**config.mk**
```make
export PLATFORM = ihp-sg13g2
export DESIGN_NAME = morse_secuenciador
export DESIGN_NICKNAME = d
export VERILOG_FILES = /design/src/rtl/morse_pkg.sv /design/src/rtl/morse_secuenciador.sv
export SDC_FILE = /design/constraint.sdc
export NUM_CORES = 1
export LEC_CHECK = 0
export ABC_AREA = 1
export BUFFER_PORTS_ARGS = -buffer_cell sg13g2_buf_4
export CORE_AREA = 35 35 98 101
export CTS_CLUSTER_SIZE = 5
export DETAILED_ROUTE_END_ITERATION = 10
export DIE_AREA = 0 0 133 136
export PLACE_DENSITY = 0.72
export SYNTH_ARGS = -nofsm -noshare
export SYNTH_HDL_FRONTEND = slang
export SYNTH_SLANG_ARGS = --single-unit
```
**constraint.sdc**
```tcl
create_clock -name clk -period 1 [get_ports clk]
set_input_delay 0 -clock clk [delete_from_list [all_inputs] [get_ports clk]]
set_output_delay 0 -clock clk [all_outputs]
set_load 0.02 [all_outputs]
```
**src/rtl/morse_pkg.sv**
```systemverilog
// Shared types and constants for the Morse character sequencer.
// State encoding, default unit durations and the element limit.
package morse_pkg;

  typedef enum logic [1:0] {
    S_IDLE,
    S_TONO,
    S_PAUSA,
    S_FIN
  } estado_t;

  localparam int DEF_PUNTO    = 1;
  localparam int DEF_RAYA     = 3;
  localparam int DEF_GAP_ELEM = 1;
  localparam int DEF_GAP_CAR  = 3;

  localparam int MAX_ELEM = 5;

  // Zero is rejected by the caller; anything above the limit is clamped.
  function automatic logic [2:0] clamp_len(input logic [2:0] l);
    return (l > 3'(MAX_ELEM)) ? 3'(MAX_ELEM) : l;
  endfunction

endpackage

```
**src/rtl/morse_secuenciador.sv**
```systemverilog
// Plays one latched Morse pattern as a keyed tone paced by tick.
// In: clk, rst_n, iniciar, patron, longitud, tick, bit_mux.
// Out: patron_q, sel, tono, ocupado, listo (all registered).
module morse_secuenciador
  import morse_pkg::*;
#(
  parameter int UNID_PUNTO    = DEF_PUNTO,
  parameter int UNID_RAYA     = DEF_RAYA,
  parameter int UNID_GAP_ELEM = DEF_GAP_ELEM,
  parameter int UNID_GAP_CAR  = DEF_GAP_CAR
) (
  input  logic       clk,
  input  logic       rst_n,
  input  logic       iniciar,
  input  logic [4:0] patron,
  input  logic [2:0] longitud,
  input  logic       tick,
  input  logic       bit_mux,
  output logic [4:0] patron_q,
  output logic [2:0] sel,
  output logic       tono,
  output logic       ocupado,
  output logic       listo
);

  localparam logic [1:0] PUNTO_M1 = 2'(UNID_PUNTO - 1);
  localparam logic [1:0] RAYA_M1  = 2'(UNID_RAYA - 1);
  localparam logic [1:0] GAPE_M1  = 2'(UNID_GAP_ELEM - 1);
  localparam logic [1:0] GAPC_M1  = 2'(UNID_GAP_CAR - 1);

  estado_t    state_q, state_d;
  logic [1:0] cnt_q, cnt_d;
  logic [2:0] sel_q, sel_d;
  logic [2:0] len_q, len_d;
  logic [4:0] patron_d;
  logic       tono_q, tono_d;
  logic       ocup_q, ocup_d;
  logic       listo_q, listo_d;
  logic [1:0] dur_m1;

  // sel is held through TONO, so the mux readback is stable.
  assign dur_m1 = bit_mux ? RAYA_M1 : PUNTO_M1;

  always_comb begin
    state_d  = state_q;
    cnt_d    = cnt_q;
    sel_d    = sel_q;
    len_d    = len_q;
    patron_d = patron_q;
    tono_d   = tono_q;
    ocup_d   = ocup_q;
    listo_d  = 1'b0;
    unique case (state_q)
      S_IDLE: begin
        if (iniciar && (longitud != 3'd0)) begin
          patron_d = patron;
          len_d    = clamp_len(longitud);
          sel_d    = 3'd0;
          cnt_d    = 2'd0;
          tono_d   = 1'b1;
          ocup_d   = 1'b1;
          state_d  = S_TONO;
        end
      end
      S_TONO: begin
        if (tick) begin
          if (cnt_q == dur_m1) begin
            cnt_d  = 2'd0;
            tono_d = 1'b0;
            if (sel_q == len_q - 3'd1)
              state_d = S_FIN;
            else
              state_d = S_PAUSA;
          end else begin
            cnt_d = cnt_q + 2'd1;
          end
        end
      end
      S_PAUSA: begin
        if (tick) begin
          if (cnt_q == GAPE_M1) begin
            cnt_d   = 2'd0;
            sel_d   = sel_q + 3'd1;
            tono_d  = 1'b1;
            state_d = S_TONO;
          end else begin
            cnt_d = cnt_q + 2'd1;
          end
        end
      end
      S_FIN: begin
        if (tick) begin
          if (cnt_q == GAPC_M1) begin
            cnt_d   = 2'd0;
            listo_d = 1'b1;
            ocup_d  = 1'b0;
            state_d = S_IDLE;
          end else begin
            cnt_d = cnt_q + 2'd1;
          end
        end
      end
      default: state_d = S_IDLE;
    endcase
  end

  always_ff @(posedge clk or negedge rst_n) begin
    if (!rst_n) begin
      state_q  <= S_IDLE;
      cnt_q    <= 2'd0;
      sel_q    <= 3'd0;
      len_q    <= 3'd0;
      patron_q <= 5'd0;
      tono_q   <= 1'b0;
      ocup_q   <= 1'b0;
      listo_q  <= 1'b0;
    end else begin
      state_q  <= state_d;
      cnt_q    <= cnt_d;
      sel_q    <= sel_d;
      len_q    <= len_d;
      patron_q <= patron_d;
      tono_q   <= tono_d;
      ocup_q   <= ocup_d;
      listo_q  <= listo_d;
    end
  end

  assign sel     = sel_q;
  assign tono    = tono_q;
  assign ocupado = ocup_q;
  assign listo   = listo_q;

endmodule

```
==> impl_metrics.env, run 1 <==
export IMPL_status="finished, violations left"
export IMPL_violations="negative hold slack"
export IMPL_use_metal2_pct=6.57
export IMPL_antenna_found_initial=0
export IMPL_reg2reg_slack_ps=40
export IMPL_grt_max_degree=9
export IMPL_portBuffers=23
export IMPL_drv_fanout=0
export IMPL_clock_path_buffers=2
export IMPL_via_count=883
export IMPL_die_w_um=133
export IMPL_htree_levels=2
export IMPL_crit_path_frequent_cell="nand2_1"
export IMPL_ys_seq_area_share_pct=50.4
export IMPL_fin_tns_setup_ps=0
export IMPL_setup_viol=0
export IMPL_drive_gt1_share_pct=26.3
export IMPL_yosysWarnings=1
export IMPL_clkTransAtPathRegs_ps=70
export IMPL_root_buffer="buf_2"
export IMPL_worstSkewPairLatency_ps=200
export IMPL_syn_area_per_cell_um2=15.6
export IMPL_cp_required_ps=1080
export IMPL_fmax_mhz=1040
export IMPL_slew_viol_final=0
export IMPL_gr_usage_all_layers_pct=2.82
export IMPL_metal3_usage_pct=4.91
export IMPL_syn_inst=112
export IMPL_r2r_start="cnt_q[1]"
export IMPL_crit_chain="nor2_2, nand2b_1, nand3_1, buf_1, nand4_1, nand2_1, nand2_1"
export IMPL_core_mm2=0.00380
export IMPL_via_per_inst=5.52
export IMPL_dp_hpwl_um=2880
export IMPL_tapCellCount=0
export IMPL_pin_count=24
export IMPL_r2r_end="state_q[1]"
export IMPL_synth_cell_types=25
export IMPL_place_gp_congestion=0.496
export IMPL_drv_cap=0
export IMPL_area_delta_synth_final_pct=35.0
export IMPL_finalPower_mw=3.08
export IMPL_routedWlPerCell_um=23.2
export IMPL_drc=0
export IMPL_hp_class="in -> reg"
export IMPL_num_rows=16
export IMPL_endpoint="state_q[1]"
export IMPL_tightest_slew_ps=235
export IMPL_critPathKind="reg -> reg"
export IMPL_grtUsagemetal4_pct=0
export IMPL_busiest_layer="Metal2"
export IMPL_dieArea_mm2=0.0181
export IMPL_cts_made_buffers=5
export IMPL_ys_flop_type="dfrbpq_1"
export IMPL_slew_limit_headroom_pct=90.6
export IMPL_yosysTopAreaCellShare_pct=50.4
export IMPL_initial_core_util_pct=46.0
export IMPL_finalCritPeriodShare_pct=95.8
export IMPL_finalHoldViolCount=1
export IMPL_start_kind="flop"
export IMPL_path_max_fanout=6
export IMPL_arrival_ps=1030
export IMPL_drtIter0Drc=28
export IMPL_grt_pass1_vias=852
export IMPL_period_minus_slack_ps=958
export IMPL_power_density_mw_per_mm2=1310
export IMPL_finClkSkew_ps=13.4
export IMPL_critPathCaptureType="flop"
export IMPL_routed_wl_um=3720
export IMPL_p_leak_nw=107
export IMPL_gr_total_overflow=0
export IMPL_vdd_ir_drop_max_mv=8.47
export IMPL_timing_hold_ws_ps=-3.77
export IMPL_cts_sinks=18
export IMPL_antenna_left=0
export IMPL_grt_first_pass_wirelength_um=5400
export IMPL_critPathLaunch="cnt_q[1]"
export IMPL_max_stage_delay_ps=240
export IMPL_n_antenna_cell=0
export IMPL_firstDrtPassIters=4
export IMPL_synth_nets=125
export IMPL_cts_tree="done"
export IMPL_critPathSlowestCell="dfrbpq_1"
export IMPL_rr_worst_depth=7
export IMPL_fin_nets=173
export IMPL_die_h_um=136
export IMPL_synth_seq_cells=18
export IMPL_fill_cells=195
export IMPL_final_util_pct=62.1
export IMPL_synth_top_cell_by_area="dfrbpq_1"
export IMPL_synthTopCellsByArea="dfrbpq_1 (50%), nand2_1 (11%), mux2_1 (4.1%)"
export IMPL_synth_area_mm2=0.00175
## cells in the final DEF, fill, tap and decap left out, drive strengths merged, types with 3 or more instances in the layout
master and count:
a21oi 5, buf 38, dfrbpq 18, dlygate4sd3 9
inv 13, mux2 5, nand2 27, nand2b 5
nand3 7, nor2 8, nor2b 5, nor3 3
o21ai 5, xnor2 3
## cell families (layout without fill, tap and decap cells)
kind of cell / count (synthesis) / count (layout) / synth area share [%]
AO/OA/AOI/OAI: 14 / 14 / 7.88
XOR/XNOR: 4 / 4 / 3.32
buffers and inverters: 12 / 60 / 4.46
flip-flops: 18 / 18 / 50.4
multiplexers: 5 / 5 / 5.29
AND/OR/NAND/NOR: 59 / 59 / 28.6
## state kept, by name, summed over array words and instances, names as in the netlist
register	flops
tono	1
ocupado	1
cnt_q	2
patron_q	5
len_q	3
sel	3
listo	1
state_q	2
## layer usage
layer / wire [um] / part of all wire, % / up-vias
Metal1: - / - / 473
Metal2: 1770 / 48 / 397
Metal3: 1900 / 51 / 13
Metal4: 48 / 1.3 / 0
Metal5: 0 / 0 / -
## stage by stage
stage | worst slack, ps | hold WS (ps) | cells | cell area [um^2]
4_1_cts | 20.2 | 0.231 | 152 | 2250
6_report | 42.4 | -3.77 | 160 | 2360
3_3_place_gp | 87.3 | 181 | 140 | 2110
5_1_grt | -40.7 | 5.52 | 160 | 2360
2_1_floorplan | 148 | 96.5 | 112 | 1750
3_5_place_dp | 43.4 | 186 | 140 | 2110
## cell type report
cell class              instances  area (um^2)  share of cell area (%)
inverters                      11         65.3                    2.77
multi-input cells              82          798                    33.8
flip-flops and latches         18          885                    37.5
repair buffers                 42          555                    23.5
clock buffers                   5         45.4                    1.92
clock inverters                 2         10.9                   0.461
## synth_stat cells (2+ instances only)
master and count:
nand2_1 26, dfrbpq_1 18, inv_1 9, nand3_1 7
nor2_1 7, a21oi_1 5, nand2b_1 5, o21ai_1 5
mux2_1 4, nor2b_1 3, xnor2_1 3, a21o_1 2
a22oi_1 2, inv_2 2, nand4_1 2, nor2b_2 2
nor3_1 2
## worst min-delay path by stage
stage / startpoint / end / slack, ps / cells after the start
after floorplan: rst_n / cnt_q[0] / 100 / 0
after global placement: longitud[2] / len_q[2] / 180 / 3
after detailed placement: rst_n / state_q[1] / 190 / 1
after CTS: longitud[0] / len_q[0] / 0.2 / 3
after global routing: longitud[0] / len_q[0] / 6 / 3
final: longitud[0] / len_q[0] / -4 / 3
## power breakdown
group / switching [mW] / internal (mW)
Combinational: 0.599 / 0.626
Clock: 0.166 / 0.106
Sequential: 0.189 / 1.40
Total: 0.955 / 2.13
## worst max-delay path, delay by kind of cell (launching register included)
kind          cells  cell delay [ps]
simple gates      6              510
flops             1              240
buf+inv           1               90
## timing repair
action | in CTS | in global routing
setup buffers | 0 | 4
hold buffers | 5 | 4
setup endpoints to repair | 0 | 9
endpoints found under the hold margin | 6 | 4
gates resized for setup | 0 | 6
Note: power is estimated with default switching activity, not from simulation.
==> inputs of run 2 (changes only) <==
- ABC_AREA: 1 -> not set
==> impl_metrics.env, run 2 <==
export IMPL_antenna_left=0
export IMPL_gr_total_overflow=0
export IMPL_drtIter0Drc=39
export IMPL_slew_viol_final=0
export IMPL_hp_class="in -> reg"
export IMPL_p_leak_nw=110
export IMPL_portBuffers=23
export IMPL_synth_area_mm2=0.00177
export IMPL_finalPower_mw=2.95
export IMPL_synth_cell_types=23
export IMPL_worstSkewPairLatency_ps=190
export IMPL_final_common_cell="buf_4"
export IMPL_arrival_ps=1020
export IMPL_crit_chain="dlygate4sd3_1, buf_4, nor3_1, nor2_1, nand2_1, buf_2, mux2_1"
export IMPL_root_buffer="buf_2"
export IMPL_synth_seq_cells=18
export IMPL_tapCellCount=0
export IMPL_ys_seq_area_share_pct=49.8
export IMPL_fill_cells=199
export IMPL_start_kind="input port"
export IMPL_firstDrtPassIters=4
export IMPL_power_density_mw_per_mm2=1280
export IMPL_yosysTopAreaCellShare_pct=49.8
export IMPL_drv_fanout=0
export IMPL_finClkSkew_ps=11.7
export IMPL_clock_path_buffers=2
export IMPL_drv_cap=0
export IMPL_routed_wl_um=3730
export IMPL_grt_max_degree=9
export IMPL_vdd_ir_drop_max_mv=10.0
export IMPL_dp_hpwl_um=2950
export IMPL_post_cts_setup_buffer_count=0
export IMPL_initial_core_util_pct=46.5
export IMPL_ys_flop_type="dfrbpq_1"
export IMPL_synthTopCellsByCount="dfrbpq_1 (18), o21ai_1 (16), nand2_1 (9)"
export IMPL_die_w_um=133
export IMPL_critPathKind="in -> reg"
export IMPL_gr_usage_all_layers_pct=2.79
export IMPL_via_per_inst=5.60
export IMPL_num_rows=16
export IMPL_tightest_slew_ps=220
export IMPL_cts_tree="done"
export IMPL_syn_area_per_cell_um2=17.3
export IMPL_max_stage_delay_ps=360
export IMPL_place_ws_ps=33.6
export IMPL_routedWlPerCell_um=25.4
export IMPL_drc=0
export IMPL_fin_tns_setup_ps=0
export IMPL_grt_pass1_vias=780
export IMPL_largest_register_ffs=5
export IMPL_dieArea_mm2=0.0181
export IMPL_yosysMostFrequentCell="dfrbpq_1"
export IMPL_antenna_found_initial=0
export IMPL_finalCritPeriodShare_pct=95.6
export IMPL_cts_sinks=18
export IMPL_drive_gt1_share_pct=25.9
export IMPL_setup_viol=0
export IMPL_period_minus_slack_ps=956
export IMPL_rsz0062_at_grt="yes"
export IMPL_core_mm2=0.00380
export IMPL_largest_register="patron_q"
export IMPL_via_count=823
export IMPL_grt_first_pass_wirelength_um=5430
export IMPL_cp_required_ps=1070
export IMPL_path_max_fanout=7
export IMPL_mostFrequentLayoutCells="buf_4 (23), o21ai_1 (16), dfrbpq_1 (15)"
export IMPL_stdcell_area_mm2=0.00229
export IMPL_slew_limit_headroom_pct=91.2
export IMPL_htree_levels=2
export IMPL_area_delta_synth_final_pct=29.6
export IMPL_status="complete, no violations"
export IMPL_setup_ws_ps=43.8
export IMPL_synth_top_cell_by_area="dfrbpq_1"
export IMPL_fin_nets=160
export IMPL_placed_area_mm2=0.00210
export IMPL_critPathSlowestCell="dlygate4sd3_1"
export IMPL_synthTopCellsByArea="dfrbpq_1 (50%), o21ai_1 (8.2%), mux2_1 (7.2%)"
export IMPL_clkTransAtPathRegs_ps=50
export IMPL_die_h_um=136
export IMPL_place_gp_congestion=0.453
export IMPL_syn_inst=102
export IMPL_yosysWarnings=1
export IMPL_fmax_mhz=1050
export IMPL_critPathCaptureType="flop"
export IMPL_cts_made_buffers=5
export IMPL_synth_nets=115
export IMPL_n_antenna_cell=0
export IMPL_finalHoldViolCount=0
export IMPL_pin_count=24
## run 2: changes by cell type in the layout (fill, tap and decap cells not counted), sizes merged, moves of 2 or more
cell	previous run	this run
nand2	27	9
o21ai	5	16
inv	13	7
nand3	7	2
nor2b	5	1
nand2b	5	8
nor3	3	6
xnor2	3	0
a221oi	0	2
mux2	5	7
nand4	2	0
nor4	0	2
## run 2: final timing paths
path,from,end,slack [ps],depth (start not counted)
worst min-delay path,longitud[2],len_q[2],20,2
worst max register to register,cnt_q[1],state_q[0],50,5
max in group asynchronous,rst_n,patron_q[0],340,3
min in group asynchronous,rst_n,patron_q[1],380,2
worst max-delay path,longitud[0],len_q[2],40,7
worst min register to register,patron_q[1],patron_q[1],330,1
## run 2: cells by family after synthesis
logic type,after synthesis,synth area share (%)
flops,18,49.8
compound gates,28,15.7
xor+xnor,2,1.64
buf+inv,9,6.56
mux,7,7.18
simple gates,38,19.1
## run 2: report_power, final
group	switching, mW	internal, mW
sequential	0.181	1.40
clock	0.158	0.105
combinational	0.528	0.572
## run 2: routing by layer
| metal | part of all wire (%) | wire (um) | vias up | track usage, % |
|---|---|---|---|---|
| Metal1 | - | - | 459 | - |
| Metal2 | 67 | 2490 | 348 | 8.52 |
| Metal3 | 32 | 1180 | 16 | 3.28 |
| Metal4 | 1.6 | 58 | 0 | 0 |
| Metal5 | 0 | 0 | - | 0 |
## run 2: layout make-up
cell class / count / area [um^2] / share of cell area (%)
Sequential cell: 18 / 887 / 38.7
Multi-Input combinational cell: 75 / 771 / 33.6
Timing Repair Buffer: 42 / 552 / 24.1
Clock buffer: 5 / 45.4 / 1.98
Inverter: 5 / 27.2 / 1.19
Clock inverter: 2 / 10.9 / 0.475
## run 2: worst max-delay path, delay by kind of cell
kind | cells | cell delay, ps
buffers and inverters | 3 | 570
AND/OR/NAND/NOR | 3 | 290
multiplexers | 1 | 170
## run 2: metrics by stage
step	utilization, %	instances	hold WS, ps
6_report	60.3	147	18.4
5_1_grt	60.3	147	3.74
4_1_cts	59.2	145	3.06
3_5_place_dp	55.2	132	185
3_3_place_gp	55.2	132	184
2_1_floorplan	-	102	97.0
## run 2: what timing repair did
action | 4_1_cts | 5_1_grt
hold endpoints to repair | 7 | 2
hold buffers | 6 | 2
setup endpoints to repair | 0 | 12
resized for setup | 0 | 5
==> inputs of run 3 (changes only) <==
- BUFFER_PORTS_ARGS: -buffer_cell sg13g2_buf_4 -> not set
- CTS_BUF_LIST: not set -> sg13g2_buf_4 sg13g2_buf_8
- DONT_BUFFER_PORTS: not set -> 1
- PLACE_DENSITY: 0.72 -> 0.65
==> impl_metrics.env, run 3 (synthesis gave the netlist of run 2 again) <==
export IMPL_timing_hold_ws_ps=42.9
export IMPL_mostFrequentLayoutCells="o21ai_1 (16), buf_1 (15), dfrbpq_1 (14)"
export IMPL_vdd_ir_drop_max_mv=11.2
export IMPL_hp_class="in -> reg"
export IMPL_path_max_fanout=7
export IMPL_die_h_um=136
export IMPL_routedWlPerCell_um=29.5
export IMPL_dp_hpwl_um=2780
export IMPL_cts_sinks=18
export IMPL_whs_path_depth=2
export IMPL_setup_ws_ps=34.1
export IMPL_cp_top_family="simple AND/OR/NAND/NOR gates"
export IMPL_grt_max_degree=19
export IMPL_gr_usage_all_layers_pct=3.01
export IMPL_wl_metal4_um=76
export IMPL_period_minus_slack_ps=966
export IMPL_drtIter0Drc=29
export IMPL_gr_total_overflow=0
export IMPL_drv_cap=0
export IMPL_wl_metal3_um=1340
export IMPL_num_rows=16
export IMPL_n_antenna_cell=0
export IMPL_antenna_found_initial=0
export IMPL_clkTransAtPathRegs_ps=40
export IMPL_drc=0
export IMPL_crit_chain="nand2b_1, and2_2, a221oi_1, nand2b_2, a21o_1"
export IMPL_pin_count=24
export IMPL_cp_required_ps=1070
export IMPL_r2r_start="cnt_q[1]"
export IMPL_hp_start="tick"
export IMPL_min_to="cnt_q[0]"
export IMPL_max_stage_delay_ps=220
export IMPL_largest_register_ffs=5
export IMPL_finClkSkew_ps=2.72
export IMPL_drive_gt1_share_pct=12.7
export IMPL_finalPower_mw=2.91
export IMPL_fin_nets=147
export IMPL_routed_wl_um=3960
export IMPL_worstSkewPairLatency_ps=180
export IMPL_slew_limit_headroom_pct=90.8
export IMPL_r2r_end="state_q[0]"
export IMPL_largest_register="patron_q"
export IMPL_critPathCaptureType="flop"
export IMPL_firstDrtPassIters=4
export IMPL_place_gp_congestion=0.464
export IMPL_grt_pass1_vias=810
export IMPL_grt_first_pass_wirelength_um=5760
export IMPL_tapCellCount=0
export IMPL_rsz0062_at_grt="yes"
export IMPL_power_density_mw_per_mm2=1380
export IMPL_core_mm2=0.00380
export IMPL_initial_core_util_pct=46.5
export IMPL_critPathSlowestCell="dfrbpq_2"
export IMPL_root_buffer="buf_4"
export IMPL_arrival_ps=1040
export IMPL_crit_buf_inv=0
export IMPL_via_count=864
export IMPL_slew_viol_final=0
export IMPL_cts_tree="done"
export IMPL_place_ws_ps=29.2
export IMPL_status="complete, no violations"
export IMPL_final_common_cell="o21ai_1"
export IMPL_setup_viol=0
export IMPL_cts_made_buffers=5
export IMPL_htree_levels=2
export IMPL_portBuffers=0
export IMPL_die_w_um=133
export IMPL_dieArea_mm2=0.0181
export IMPL_fin_tns_setup_ps=0
export IMPL_fmax_mhz=1040
export IMPL_reg2reg_slack_ps=30
export IMPL_rr_worst_depth=5
export IMPL_wl_metal2_um=2540
export IMPL_area_delta_synth_final_pct=19.0
export IMPL_start_kind="flop"
export IMPL_via_per_inst=6.45
export IMPL_critPathKind="reg -> reg"
export IMPL_drv_fanout=0
export IMPL_finalHoldViolCount=0
export IMPL_finalCritPeriodShare_pct=96.6
export IMPL_antenna_left=0
export IMPL_tightest_slew_ps=230
export IMPL_clock_path_buffers=2
export IMPL_p_leak_nw=118
run 3: how the worst max path moves through the flow:
stage / from / end / cells after the start
2_1_floorplan: cnt_q[1] / state_q[0] / 6
3_3_place_gp: state_q[1] / state_q[0] / 5
3_5_place_dp: cnt_q[1] / state_q[0] / 5
4_1_cts: state_q[0] / state_q[0] / 5
5_1_grt: cnt_q[1] / state_q[0] / 5
6_report: cnt_q[1] / state_q[0] / 5
run 3: layout make-up:
type / instances / area (um^2)
clock buffer: 5 / 72.6
multi-input combinational: 75 / 784
inverter: 5 / 27.2
timing repair buffer: 29 / 321
clock inverter: 2 / 10.9
sequential: 18 / 889
fill: 214 / 1700
run 3: metrics by stage:
step / instances / area (um^2) / utilization [%]
final: 134 / 2100 / 55.3
after global routing: 134 / 2100 / 55.3
after CTS: 127 / 2040 / 53.5
after detailed placement: 108 / 1760 / 46.2
after global placement: 108 / 1760 / 46.2
after floorplan: 102 / 1770 / -
run 3: timing repair:
| item | in CTS | in global routing |
|---|---|---|
| resized for setup | 0 | 8 |
| setup buffers | 0 | 4 |
| endpoints found under the hold margin | 29 | 0 |
| hold buffers | 12 | 0 |
| endpoints found under the setup margin | 0 | 7 |
run 3: worst register-to-register path, stage delays in order, from the launching register on:
cell and delay, ps:
dfrbpq_2 220, nand2b_1 110, and2_2 110, a221oi_1 180, nand2b_2 140, a21o_1 100
run 3: metal layers:
| layer | vias to the layer above | track usage, % | part of all wire [%] |
|---|---|---|---|
| Metal5 | - | 0 | 0 |
| Metal4 | 0 | 0 | 1.9 |
| Metal3 | 19 | 3.83 | 34 |
| Metal2 | 413 | 8.82 | 64 |
| Metal1 | 432 | - | - |
run 3: report_power, final:
part           internal [mW]  switching [mW]  total [mW]
Clock                  0.189           0.165       0.355
Sequential              1.41           0.283        1.69
Combinational          0.433           0.426       0.859
